[src/rtl/dvsd_pe_rr_if.sv]
// ---------------------------------------------------------------------------
// dvsd_pe_rr_if
// Handshake bundle for the dvsd_pe_rr priority encoder.
//   Request side : en, mode, in, in_valid (to encoder), in_ready (from encoder)
//   Result side  : out, gs, eno, out_valid (from encoder), out_ready (to encoder)
// Modports:
//   master - the environment that issues request vectors and consumes results
//   slave  - the encoder itself
// ---------------------------------------------------------------------------
interface dvsd_pe_rr_if #(
  parameter int N = 8,
  parameter int W = $clog2(N)
);
  logic         en;
  logic         mode;
  logic [N-1:0] in;
  logic         in_valid;
  logic         in_ready;
  logic [W-1:0] out;
  logic         gs;
  logic         eno;
  logic         out_valid;
  logic         out_ready;

  modport master (
    output en, mode, in, in_valid, out_ready,
    input  in_ready, out, gs, eno, out_valid
  );

  modport slave (
    input  en, mode, in, in_valid, out_ready,
    output in_ready, out, gs, eno, out_valid
  );
endinterface

[src/rtl/dvsd_pe_rr.sv]
// ---------------------------------------------------------------------------
// dvsd_pe_rr
// Registered N:log2(N) priority encoder with fixed-priority and round-robin
// arbitration, valid/ready handshake on both sides and a one-entry output
// register. Cascade outputs gs/eno follow the classic 8:3 encoder meaning.
// Ports:
//   clk   in  rising-edge clock
//   reset in  asynchronous, active-high reset
//   bus   slave modport of dvsd_pe_rr_if (request vector in, encoded result out)
// Parameters:
//   N  number of request inputs (2..64)
//   W  encoded width, derived from N
// ---------------------------------------------------------------------------
module dvsd_pe_rr #(
  parameter int N = 8,
  parameter int W = $clog2(N)
) (
  input logic          clk,
  input logic          reset,
  dvsd_pe_rr_if.slave  bus
);

  logic [W-1:0] r_ptr;        // round-robin search start (next index to favour)
  logic [W-1:0] r_out;
  logic         r_gs;
  logic         r_eno;
  logic         r_out_valid;

  logic         w_accept;
  logic         w_any;
  logic [W-1:0] w_fix_idx;
  logic [W-1:0] w_rr_idx;
  logic         w_rr_found;
  logic [W-1:0] w_idx;
  logic [W-1:0] w_grant;

  // The output register may be refilled in the same cycle it is drained.
  assign bus.in_ready = !r_out_valid || bus.out_ready;
  assign w_accept     = bus.in_valid && bus.in_ready;
  assign w_any        = |bus.in;

  assign bus.out       = r_out;
  assign bus.gs        = r_gs;
  assign bus.eno       = r_eno;
  assign bus.out_valid = r_out_valid;

  // Fixed priority: ascending scan, so the last (highest) set index sticks.
  // Round-robin: descend from r_ptr, wrapping to N-1 after 0; first hit wins.
  always_comb begin
    // NOTE: every variable gets a default before the loops so no path leaves
    // it unassigned, which would otherwise infer a latch.
    w_fix_idx  = '0;
    w_rr_idx   = '0;
    w_rr_found = 1'b0;
    w_idx      = '0;
    for (int i = 0; i < N; i++) begin
      if (bus.in[i]) w_fix_idx = W'(i);
    end
    for (int off = 0; off < N; off++) begin
      // Wrap by adding N rather than relying on W-bit overflow, so the
      // search stays inside 0..N-1 for non-power-of-2 N.
      if (int'(r_ptr) >= off) w_idx = W'(int'(r_ptr) - off);
      else                    w_idx = W'(int'(r_ptr) + N - off);
      if (!w_rr_found && bus.in[w_idx]) begin
        w_rr_found = 1'b1;
        w_rr_idx   = w_idx;
      end
    end
  end

  assign w_grant = bus.mode ? w_rr_idx : w_fix_idx;

  // NOTE: state is updated with non-blocking assignments so every register
  // samples the pre-edge values, independent of statement order.
  // NOTE: all registers here are control/result flops and get an explicit
  // reset value; a pending result is discarded on reset.
  always_ff @(posedge clk or posedge reset) begin
    if (reset) begin
      r_ptr       <= W'(N - 1);
      r_out       <= '0;
      r_gs        <= 1'b0;
      r_eno       <= 1'b0;
      r_out_valid <= 1'b0;
    end else if (w_accept) begin
      r_out_valid <= 1'b1;
      if (!bus.en) begin
        r_out <= '0;
        r_gs  <= 1'b0;
        r_eno <= 1'b0;
      end else if (!w_any) begin
        r_out <= '0;
        r_gs  <= 1'b0;
        r_eno <= 1'b1;
      end else begin
        r_out <= w_grant;
        r_gs  <= 1'b1;
        r_eno <= 1'b0;
        // Only round-robin grants move the pointer; it lands one below the
        // winner so the winner becomes lowest priority next time.
        if (bus.mode) begin
          r_ptr <= (w_rr_idx == '0) ? W'(N - 1) : w_rr_idx - W'(1);
        end
      end
    end else if (bus.out_ready) begin
      r_out_valid <= 1'b0;
    end
  end

endmodule
[src/flat_wrapper.sv]
// flat-port wrapper written by rule: the top's interface ports become plain ports
module dvsd_pe_rr_flat 
#(
  parameter int N = 8,
  parameter int W = $clog2(N)
)
  (clk, reset, bus_en, bus_mode, bus_in, bus_in_valid, bus_out_ready, bus_in_ready, bus_out, bus_gs, bus_eno, bus_out_valid);
  dvsd_pe_rr_if #(.N(N), .W(W)) bus_i ();
  input logic clk;
  input logic reset;
  input wire logic [$bits(bus_i.en)-1:0] bus_en;
  input wire logic [$bits(bus_i.mode)-1:0] bus_mode;
  input wire logic [$bits(bus_i.in)-1:0] bus_in;
  input wire logic [$bits(bus_i.in_valid)-1:0] bus_in_valid;
  input wire logic [$bits(bus_i.out_ready)-1:0] bus_out_ready;
  output wire logic [$bits(bus_i.in_ready)-1:0] bus_in_ready;
  output wire logic [$bits(bus_i.out)-1:0] bus_out;
  output wire logic [$bits(bus_i.gs)-1:0] bus_gs;
  output wire logic [$bits(bus_i.eno)-1:0] bus_eno;
  output wire logic [$bits(bus_i.out_valid)-1:0] bus_out_valid;
  assign bus_i.en = bus_en;
  assign bus_i.mode = bus_mode;
  assign bus_i.in = bus_in;
  assign bus_i.in_valid = bus_in_valid;
  assign bus_i.out_ready = bus_out_ready;
  assign bus_in_ready = bus_i.in_ready;
  assign bus_out = bus_i.out;
  assign bus_gs = bus_i.gs;
  assign bus_eno = bus_i.eno;
  assign bus_out_valid = bus_i.out_valid;
  dvsd_pe_rr #(.N(N), .W(W)) u_core (.clk(clk), .reset(reset), .bus(bus_i));
endmodule
[config.mk]
export PLATFORM = ihp-sg13g2
export DESIGN_NAME = dvsd_pe_rr_flat
export DESIGN_NICKNAME = d
export VERILOG_FILES = /design/src/rtl/dvsd_pe_rr_if.sv /design/src/rtl/dvsd_pe_rr.sv /design/src/flat_wrapper.sv
export SDC_FILE = /design/constraint.sdc
export NUM_CORES = 1
export LEC_CHECK = 0
export ABC_AREA = 1
export BUFFER_PORTS_ARGS = -buffer_cell sg13g2_buf_2
export CAP_MARGIN = 10
export CELL_PAD_IN_SITES_DETAIL_PLACEMENT = 0
export CELL_PAD_IN_SITES_GLOBAL_PLACEMENT = 1
export CORE_UTILIZATION = 45
export DETAILED_ROUTE_END_ITERATION = 16
export GPL_TIMING_DRIVEN = 1
export PLACE_DENSITY_LB_ADDON = 0.1
export SYNTH_ARGS = -nofsm -noshare
export SYNTH_HDL_FRONTEND = slang
export SYNTH_SLANG_ARGS = --single-unit
[constraint.sdc]
create_clock -name clk -period 2.3 [get_ports clk]
set_input_delay 0.46 -clock clk [delete_from_list [all_inputs] [get_ports clk]]
set_output_delay 0.46 -clock clk [all_outputs]
set_load 0.005 [all_outputs]
==> summary.md, run 1 <==
| Metric | Value |
|---|---|
| Die width | 101 um |
| H-tree depth | 1 |
| Critical Path, Cell by Cell | inv_1 > buf_1 > nand2_1 > nand3_1 > nand3_1 > nand2_1 > nor2_2 > nand3_1 > nor2_2 > nand3_1 > nor2_1 > nand2b_1 > nand2b_2 > nand3_1 > nand2_1 |
| Register bit total from synthesis | 9 |
| Clock sinks | 9 |
| CP max FO | 7 |
| Starting Density | 49.0% |
| Commonest non-fill, non-tap cell in the layout | nand2_1 |
| Detailed-router iteration count before antenna repair | 4 |
| Total congestion overflow | 0 |
| Final Critical Period | 1.98 ns |
| Largest net degree at the start of global routing | 9 |
| Metal4 wire len | 80 um |
| CTS clk-pin slew, worst paths | 0.05 ns |
| Core ar. | 3950 sq um |
| Final setup violation count | 0 |
| Postcts setup bufs | 0 |
| Post-Route Setup TNS | 0 ns |
| Crit path buf inv count | 2 |
| Final Hold Fails | 0 |
| Total GRT Usage | 5.95% |
| CTS Hold Bufs | 0 |
| Setup Skew | 0.000359 ns |
| Root Driver | buf_2 |
| Max_cap viols | 0 |
| Metal2 wire length | 1950 um |
| F_max | 504 MHz |
| Most common cell on crit path | nand3_1 |
| Final period util | 86.2% |
| Vias per inst | 5.86 |
| Max-fanout violation count | 0 |
| Area Overhead vs Synth | 9.76% |
| First-pass GRT wire length | 6820 um |
| Crit path DAT | 2.03 ns |
| Die span in y | 101 um |
| Placement Rows | 16 |
| Yosys cell types | 23 |
| Clk Latency, worst-skew pair | 0.16 ns |
| RSZ-0062 raised after global routing | no |
| Detail Route Antenna Nets | 0 |
| Worst Setup Path Type | register to register |
| CP peak stage delay | 0.28 ns |
| Share of cells above drive strength 1 | 16.1% |
| Vias | 1237 |
| Slew @ Worst Pin | 0.263 ns |
| I/O pin cnt | 21 |
| Worst hold path class | register to register |
| CTS max path bufs | 2 |
| Worst slew margin | 89.5% |
| Drt drc | 0 |
| Detailed-route wire length per cell | 18.8 um |
| DR iter-0 viols | 83 |
| Worst Setup End Kind | register |
| Tap cells | 0 |
| WL Metal3 | 1940 um |
| Post-synthesis cell area | 1930 sq um |
| Mapped Avg Cell Area | 10.5 sq um |
| Placer Congestion | 0.465 |
| Num CTS Buffers | 3 |
| Vias in the first global route | 1214 |
| Port Buffers | 20 |
| Crit-path leading delay family | simple AND/OR/NAND/NOR gates |
| Commonest cells after routing, fill and taps aside | 47 x nand2_1, 27 x inv_1, 27 x nand3_1 |
| Critical Path Start Type | register |
| Post-Route WL | 3980 um |
| Syn Inst Count | 185 |
| Layout net count | 226 |
| Crit path required time | 2.35 ns |
| TritonCTS clock tree | built |
| Post-synth net total | 199 |
| Die area | 10100 sq um |
| Initial antenna violation count | 0 |
| Status | finished clean |
| Detailed placement HPWL | 3390 um |
| Post-CTS Resized | 0 |
| Slowest-stage cell, CP | dfrbpq_1 |
| Ant. Diodes | 0 |
| Sequential fraction of the synthesis area | 22.8% |
| Synth Warn # | 1 |
| Slew Viols, Final | 0 |
[state kept, by name (all words and copies together) (netlist names)]
signal and flops:
u_core.bus.eno 1, u_core.bus.gs 1, u_core.bus.out 3, u_core.bus.out_valid 1
u_core.r_ptr 3
[final cells by class]
cell class	instances	area, sq um
multi-input cells	147	1290
repair buffers	24	210
inverters	27	149
clock buffers	3	27.2
clock inverters	1	5.44
fillers	247	1830
flip-flops and latches	9	441
[Yosys cell counts]
master     n  area, sq um
buf_2      1         9.07
nand2b_2   1         14.5
xor2_1     1         14.5
mux2_1     1         18.1
nand3_1   27          245
nor2b_1    2         18.1
dfrbpq_1   9          441
inv_2      1         7.26
nor2_1    19          138
nand2_2    5         54.4
nor4_1     1         10.9
nand2_1   47          341
buf_16     1         45.4
nand3b_1   2         25.4
nor3_1     5         45.4
nand4_1    3         32.7
nor2_2     4         43.5
a21o_1     1         12.7
o21ai_1   16          145
nand2b_1   4         36.3
a21oi_1    4         36.3
xnor2_1    4         58.1
inv_1     26          142
[logic make-up after synthesis]
family	count (synthesis)	synth area share, %
AND/OR/NAND/NOR	120	52.0
buffers and inverters	29	10.5
multiplexers	1	0.938
XOR/XNOR	5	3.75
AO/OA/AOI/OAI	21	10.0
flip-flops	9	22.8
[worst min-delay path: stages, from the launching register on]
cell      delay, ns
dfrbpq_1       0.19
nand2_1        0.04
o21ai_1        0.04
[per-stage QoR]
step           worst slack [ns]  area (sq um)  hold slack, ns  util, %  instances
5_1_grt                   0.121          2120           0.320     53.8        211
6_report                  0.317          2120           0.294     53.8        211
3_5_place_dp              0.335          2090           0.281     52.9        207
3_3_place_gp              0.393          2090           0.279     52.9        207
4_1_cts                   0.375          2120           0.298     53.8        211
2_1_floorplan             0.664          1930           0.276        -        185
[worst paths after layout]
path | start | endpoint | slack, ns | cells past startpoint
max in group asynchronous | reset | u_core.bus.out[2] | 1.51 | 3
worst max register to register | u_core.r_ptr[0] | u_core.r_ptr[2] | 0.32 | 15
worst min-delay path | u_core.bus.out[2] | u_core.bus.out[2] | 0.29 | 2
min in group asynchronous | reset | u_core.r_ptr[2] | 0.52 | 2
worst min register to register | u_core.bus.out[2] | u_core.bus.out[2] | 0.29 | 2
worst max-delay path | u_core.r_ptr[0] | u_core.r_ptr[2] | 0.32 | 15
[per-layer routing]
layer | vias up | global-route usage, % | share of wire (%)
Metal3 | 23 | 9.64 | 49
Metal5 | - | 0 | 0
Metal2 | 558 | 14.8 | 49
Metal1 | 656 | - | -
Metal4 | 0 | 0 | 2.0
Power of run 1 is left out: the tool's default activity adds up to more than one toggle a clock period on the data nets, which glitch-free logic cannot reach.
==> inputs of run 2 (changes only) <==
ABC_AREA = default   (was 1)
CORE_ASPECT_RATIO = 1.2   (was default)
CORE_UTILIZATION = 50   (was 45)
==> summary.md, run 2 <==
| Metric | Value |
|---|---|
| Final setup violation count | 0 (unchanged) |
| Synth Flop Type | dfrbpq_1 |
| Pwr/cell area | 493 nW/um^2 |
| Post-CTS Resized | 0 (unchanged) |
| Top-count cell post-synth | o21ai_1 |
| Setup Skew | 0.000480 ns (+0.000121 ns) |
| Vias per inst | 7.01 (+20%) |
| Synth top area cells | dfrbpq_1 17%, mux2_2 9.4%, mux4_1 9.0% |
| Slew Viols, Final | 0 (unchanged) |
| Worst slew margin | 85.7% (-3.8 points) |
| Syn Inst Count | 178 (-3.8%) |
| Final Hold Fails | 0 (unchanged) |
| Post-synthesis cell area | 2530 sq um (+31%) |
| Combinational power share | 69.9% |
| CP max FO | 8 (+1) |
| Port Buffers | 20 (unchanged) |
| Sequential fraction of the synthesis area | 17.4% (-5.4 points) |
| Max_cap viols | 0 (unchanged) |
| DR iter-0 viols | 110 (+33%) |
| Peak supply drop | 0.00356 V |
| Die area | 11300 sq um (+12%) |
| Tap cells | 0 (unchanged) |
| Critical Path Start Type | register |
| Clk network pwr share | 6.2% |
| Area Overhead vs Synth | 4.08% |
| Commonest non-fill, non-tap cell in the layout | buf_2 |
| Clock sinks | 9 (unchanged) |
| Mapped Avg Cell Area | 14.2 sq um (+36%) |
| Placement Rows | 20 (+4) |
| Ant. Diodes | 0 (unchanged) |
| Worst Setup End Kind | register |
| Largest family of logic cells by synthesized area | simple AND/OR/NAND/NOR gates |
| Post-synth top area share | 17.4% (-5.4 points) |
| Switching power | 0.543 mW |
| Post-Route Setup TNS | 0 ns (unchanged) |
| Hold Slack | 0.284 ns (-0.0100 ns) |
| Max-fanout violation count | 0 (unchanged) |
| Yosys cell types | 31 (+35%) |
| I/O pin cnt | 21 (unchanged) |
| First-pass GRT wire length | 8130 um (+19%) |
| Pint | 0.757 mW |
| Clk Latency, worst-skew pair | 0.16 ns (about the same) |
| Crit path required time | 2.35 ns (about the same) |
| Multiplexer share of the synthesized area | 21.3% (+20 points) |
| Post-synthesis compound-gate area fraction | 14.7% (+4.7 points) |
| RSZ-0062 raised after global routing | no |
| Commonest cells in the netlist | 19 x o21ai_1, 16 x nor3_1, 13 x nand2_1 |
| Layout net count | 222 (-1.8%) |
| Die width | 100 um (-0.56%) |
| Largest net degree at the start of global routing | 9 (unchanged) |
| Detail Route Antenna Nets | 0 (unchanged) |
| Worst hold path class | register to register |
| Register bit total from synthesis | 9 (unchanged) |
| Detailed-route wire length per cell | 24.9 um (+32%) |
| Drt drc | 0 (unchanged) |
| Detailed placement HPWL | 4380 um (+29%) |
| Placer Congestion | 0.513 (+10%) |
| Xor and xnor area share after synthesis | 0% (-3.8 points) |
| Root Driver | buf_4 |
| Lkg Pwr | 148 nW |
| Vias | 1451 (+17%) |
| Share of cells above drive strength 1 | 20.8% (+4.7 points) |
| Slew @ Worst Pin | 0.358 ns (+0.0947 ns) |
| Initial antenna violation count | 0 (unchanged) |
| Final period util | 85.4% (-0.83 points) |
| Status | finished clean |
| Total GRT Usage | 6.27% (+0.32 points) |
| Vias in the first global route | 1331 (+9.6%) |
| H-tree depth | 1 (unchanged) |
| Total congestion overflow | 0 (unchanged) |
| CTS clk-pin slew, worst paths | 0.04 ns (about the same) |
| Num CTS Buffers | 3 (unchanged) |
| Switching share of power | 41.8% |
| F_max | 509 MHz (+0.98%) |
| Die span in y | 113 um (+12%) |
| Synth Warn # | 1 (unchanged) |
| Worst Setup Path Type | register to register |
| Detailed-router iteration count before antenna repair | 5 (+1) |
| Seq pwr share | 23.9% |
| Post-Route WL | 5160 um (+30%) |
| Post-synthesis simple-gate area fraction | 34.9% (-17 points) |
| Postcts setup bufs | 0 (unchanged) |
| Core ar. | 4860 sq um (+23%) |
| Cell accounting for the most synthesized area | dfrbpq_1 |
| Post-synth net total | 192 (-3.5%) |
| Starting Density | 52.1% (+3.1 points) |
| Commonest cells after routing, fill and taps aside | 22 x buf_2, 19 x o21ai_1, 16 x nor3_1 |
| Final Critical Period | 1.96 ns (-0.0192 ns) |
| Crit path DAT | 2.01 ns (-0.02 ns) |
| CTS Hold Bufs | 0 (unchanged) |
| CTS max path bufs | 2 (unchanged) |
| TritonCTS clock tree | built |
[run 2: cell types whose count changed in the layout (fill, tap and decap cells not counted), moves of 5 or more]
cell,change
nand2_1,-34
inv_1,-17
nand3_1,-15
mux2_2,+12
nor2_1,-12
nor3_1,+11
buf_1,+10
and2_1,+7
mux4_1,+6
a221oi_1,+5
nand2_2,-5
nand2b_1,+5
[run 2: per-layer routing]
metal / GRT usage (%) / wire (um)
Metal2: 18.0 / 2980
Metal3: 8.18 / 1940
Metal4: 0 / 242
Metal5: 0 / 0
[run 2: area by class of cell]
type	count	area, sq um
fillers	304	2220
clock inverters	1	5.44
multi-input cells	149	1800
inverters	9	49.0
clock buffers	3	43.5
repair buffers	36	301
flip-flops and latches	9	441
[run 2: logic make-up (layout without fill, tap and decap cells)]
kind of cell / after synthesis / after routing
multiplexers: 22 / 22
AND/OR/NAND/NOR: 91 / 91
buffers and inverters: 20 / 49
AO/OA/AOI/OAI: 36 / 36
flip-flops: 9 / 9
[run 2: final timing paths]
kind	from	to	slack, ns	cells past startpoint
min in group asynchronous	reset	u_core.r_ptr[0]	0.55	2
hold reg to reg	u_core.bus.out[0]	u_core.bus.out[0]	0.28	2
hold / removal	u_core.bus.out[0]	u_core.bus.out[0]	0.28	2
max in group asynchronous	reset	u_core.bus.gs	1.52	3
setup reg to reg	u_core.r_ptr[0]	u_core.r_ptr[1]	0.34	9
setup / recovery	u_core.r_ptr[0]	u_core.r_ptr[1]	0.34	9
[run 2: power by group through the flow]
| stage | combinational, mW | clock [mW] | sequential, mW |
|---|---|---|---|
| final | 0.908 | 0.0806 | 0.311 |
| after floorplan | 0.839 | 0 | 0.290 |
| after global routing | 0.986 | 0.0863 | 0.319 |
| after global placement | 0.878 | 0 | 0.312 |
| after detailed placement | 0.898 | 0 | 0.314 |
| after CTS | 0.900 | 0.0817 | 0.312 |
[run 2: through the flow]
step | cells | setup slack (ns) | power [mW] | utilization (%) | area, sq um
final | 207 | 0.336 | 1.30 | 54.3 | 2640
after global routing | 207 | 0.201 | 1.39 | 54.3 | 2640
after CTS | 207 | 0.321 | 1.29 | 54.3 | 2640
after detailed placement | 203 | 0.288 | 1.21 | 53.2 | 2590
after global placement | 203 | 0.371 | 1.19 | 53.2 | 2590
after floorplan | 178 | 0.529 | 1.13 | - | 2530
[run 2: worst max-delay path, cell delays in order (launching register included)]
cell and delay [ns]:
dfrbpq_1 0.30, buf_1 0.24, mux2_2 0.21, nor3_1 0.05, or4_1 0.20, a21o_1 0.15, a221oi_1 0.23, a22oi_1 0.18
or4_1 0.23, nand3_1 0.04
(Power assumes the default switching activity.)
==> inputs of run 3 (changes only) <==
CORE_ASPECT_RATIO = default   (was 1.2)
==> summary.md, run 3 (same netlist as run 2, synthesis figures left out) <==
| Metric | Value |
|---|---|
| Status | finished clean |
| Slew Viols, Final | 0 (unchanged) |
| Switching share of power | 42.2% (+0.46 points) |
| Worst slew margin | 85.1% (-0.68 points) |
| Slowest-stage cell, CP | a221oi_1 |
| Total GRT Usage | 6.82% (+0.54 points) |
| Crit path DAT | 1.97 ns (-0.04 ns) |
| Die area | 11300 sq um (-0.18%) |
| Postcts setup bufs | 0 (unchanged) |
| Seq pwr share | 22.7% (-1.2 points) |
| Commonest non-fill, non-tap cell in the layout | buf_2 |
| Critical Path Start | bus_in[5] |
| Post-Route Setup TNS | 0 ns (unchanged) |
| H-tree depth | 1 (unchanged) |
| Post-CTS Resized | 0 (unchanged) |
| Detailed placement HPWL | 4420 um (+1.0%) |
| Detailed-route wire length per cell | 25.7 um (+3.2%) |
| Core ar. | 4800 sq um (-1.3%) |
| Layout net count | 225 (+1.4%) |
| Num CTS Buffers | 3 (unchanged) |
| Switching power | 0.555 mW (+2.2%) |
| Max_cap viols | 0 (unchanged) |
| Vias in the first global route | 1523 (+14%) |
| Placement Rows | 18 (-10%) |
| Starting Density | 52.8% (+0.67 points) |
| Setup Skew | 0.00309 ns (+0.00261 ns) |
| Vias | 1464 (+0.90%) |
| Most common cell on crit path | or4_1 |
| Critical Path Start Type | primary input |
| Pre-CTS setup slack | 0.244 ns (-0.0442 ns) |
| Pwr/cell area | 494 nW/um^2 (+0.35%) |
| Post-Route WL | 5410 um (+4.7%) |
| Crit path setup slack, layout | 0.376 ns (+0.0396 ns) |
| Port Buffers | 20 (unchanged) |
| Final setup violation count | 0 (unchanged) |
| Crit path required time | 2.35 ns (about the same) |
| Die span in y | 106 um (-6.0%) |
| Critical Path, Cell by Cell | buf_2 > mux2_2 > buf_1 > nor3_1 > or4_1 > a21o_1 > a221oi_1 > a22oi_1 > or4_1 > nand3_1 |
| Clk Latency, worst-skew pair | 0.16 ns (about the same) |
| Final period util | 83.7% (-1.7 points) |
| Area Overhead vs Synth | 4.80% |
| Reg-to-reg critical path startpoint | u_core.r_ptr[0] |
| DR iter-0 viols | 80 (-27%) |
| Hold Startpoint | u_core.bus.out[1] |
| Vias per inst | 6.97 (-0.55%) |
| Worst Setup Path Type | primary input to register |
| Total Power | 1.31 mW (+1.0%) |
| I/O pin cnt | 21 (unchanged) |
| Die width | 106 um (+6.2%) |
| Detail Route Antenna Nets | 0 (unchanged) |
| Ant. Diodes | 0 (unchanged) |
| Slew @ Worst Pin | 0.375 ns (+0.0170 ns) |
| CP max FO | 8 (unchanged) |
| Tap cells | 0 (unchanged) |
| CTS max path bufs | 2 (unchanged) |
| Pint | 0.758 mW (+0.24%) |
| RSZ-0062 raised after global routing | no |
| Combinational power share | 71.0% (+1.1 points) |
| Worst Setup End Kind | register |
| Placer Congestion | 0.497 (-3.1%) |
| CTS Hold Bufs | 0 (unchanged) |
| Share of cells above drive strength 1 | 19.5% (-1.2 points) |
| Clock sinks | 9 (unchanged) |
| Final Critical Period | 1.92 ns (-0.0396 ns) |
| Total congestion overflow | 0 (unchanged) |
| Lkg Pwr | 144 nW (-3.1%) |
| CTS clk-pin slew, worst paths | 0.04 ns (about the same) |
| Detailed-router iteration count before antenna repair | 4 (-1) |
| First-pass GRT wire length | 8840 um (+8.8%) |
| Initial antenna violation count | 0 (unchanged) |
| Final Hold Fails | 0 (unchanged) |
| Commonest cells after routing, fill and taps aside | 20 x buf_2, 19 x o21ai_1, 19 x buf_1 |
| Peak supply drop | 0.00344 V (-3.3%) |
| CP peak stage delay | 0.24 ns (-0.06 ns) |
| Worst hold path class | register to register |
| Root Driver | buf_4 |
| Max-fanout violation count | 0 (unchanged) |
| TritonCTS clock tree | built |
| Clk network pwr share | 6.3% (about the same) |
| Largest net degree at the start of global routing | 9 (unchanged) |
| Drt drc | 0 (unchanged) |
| F_max | 520 MHz (+2.1%) |
## run 3: cell count changes in the layout (fill, tap and decap cells not counted)
| cell | change |
|---|---|
| buf_1 | +5 |
| buf_2 | -2 |
## run 3: area by class of cell
cell class / count / area [sq um]
Multi-Input combinational cell: 149 / 1800
Sequential cell: 9 / 441
Clock inverter: 1 / 5.44
Fill cell: 288 / 2140
Clock buffer: 3 / 43.5
Inverter: 9 / 49.0
Timing Repair Buffer: 39 / 319
## run 3: metrics by stage
stage / hold WS (ns) / util (%) / std cells / area [sq um]
6_report: 0.286 / 55.3 / 210 / 2660
3_3_place_gp: 0.271 / 54.3 / 206 / 2610
3_5_place_dp: 0.276 / 54.3 / 206 / 2610
2_1_floorplan: 0.270 / - / 178 / 2530
5_1_grt: 0.302 / 55.3 / 210 / 2660
4_1_cts: 0.287 / 55.3 / 210 / 2660
## run 3: final timing paths
| check | to | slack [ns] | cells after the start |
|---|---|---|---|
| worst max-delay path | u_core.r_ptr[1] | 0.38 | 10 |
| worst min-delay path | u_core.bus.out[1] | 0.29 | 2 |
| worst max register to register | u_core.r_ptr[1] | 0.39 | 9 |
| worst min register to register | u_core.bus.out[1] | 0.29 | 2 |
| max in group asynchronous | u_core.r_ptr[1] | 1.51 | 3 |
| min in group asynchronous | u_core.bus.gs | 0.50 | 2 |
## run 3: routing by layer
metal / up-vias / routed length [um] / global-route usage (%)
Metal3: 44 / 2550 / 11.5
Metal1: 741 / - / -
Metal4: 0 / 171 / 0
Metal2: 679 / 2690 / 16.3
Metal5: - / 0 / 0
## run 3: power groups by stage
stage	clock [mW]	combinational [mW]	sequential (mW)
after floorplan	0	0.839	0.290
after global placement	0	0.888	0.301
after detailed placement	0	0.909	0.301
after CTS	0.0860	0.913	0.299
after global routing	0.0924	1.01	0.304
final	0.0831	0.932	0.298
## run 3: critical path: cells and delay by family
kind | cells | cell delay [ns]
buffers and inverters | 2 | 0.24
AOI/OAI and AO/OA | 3 | 0.56
muxes | 1 | 0.18
and+or+nand+nor | 4 | 0.54
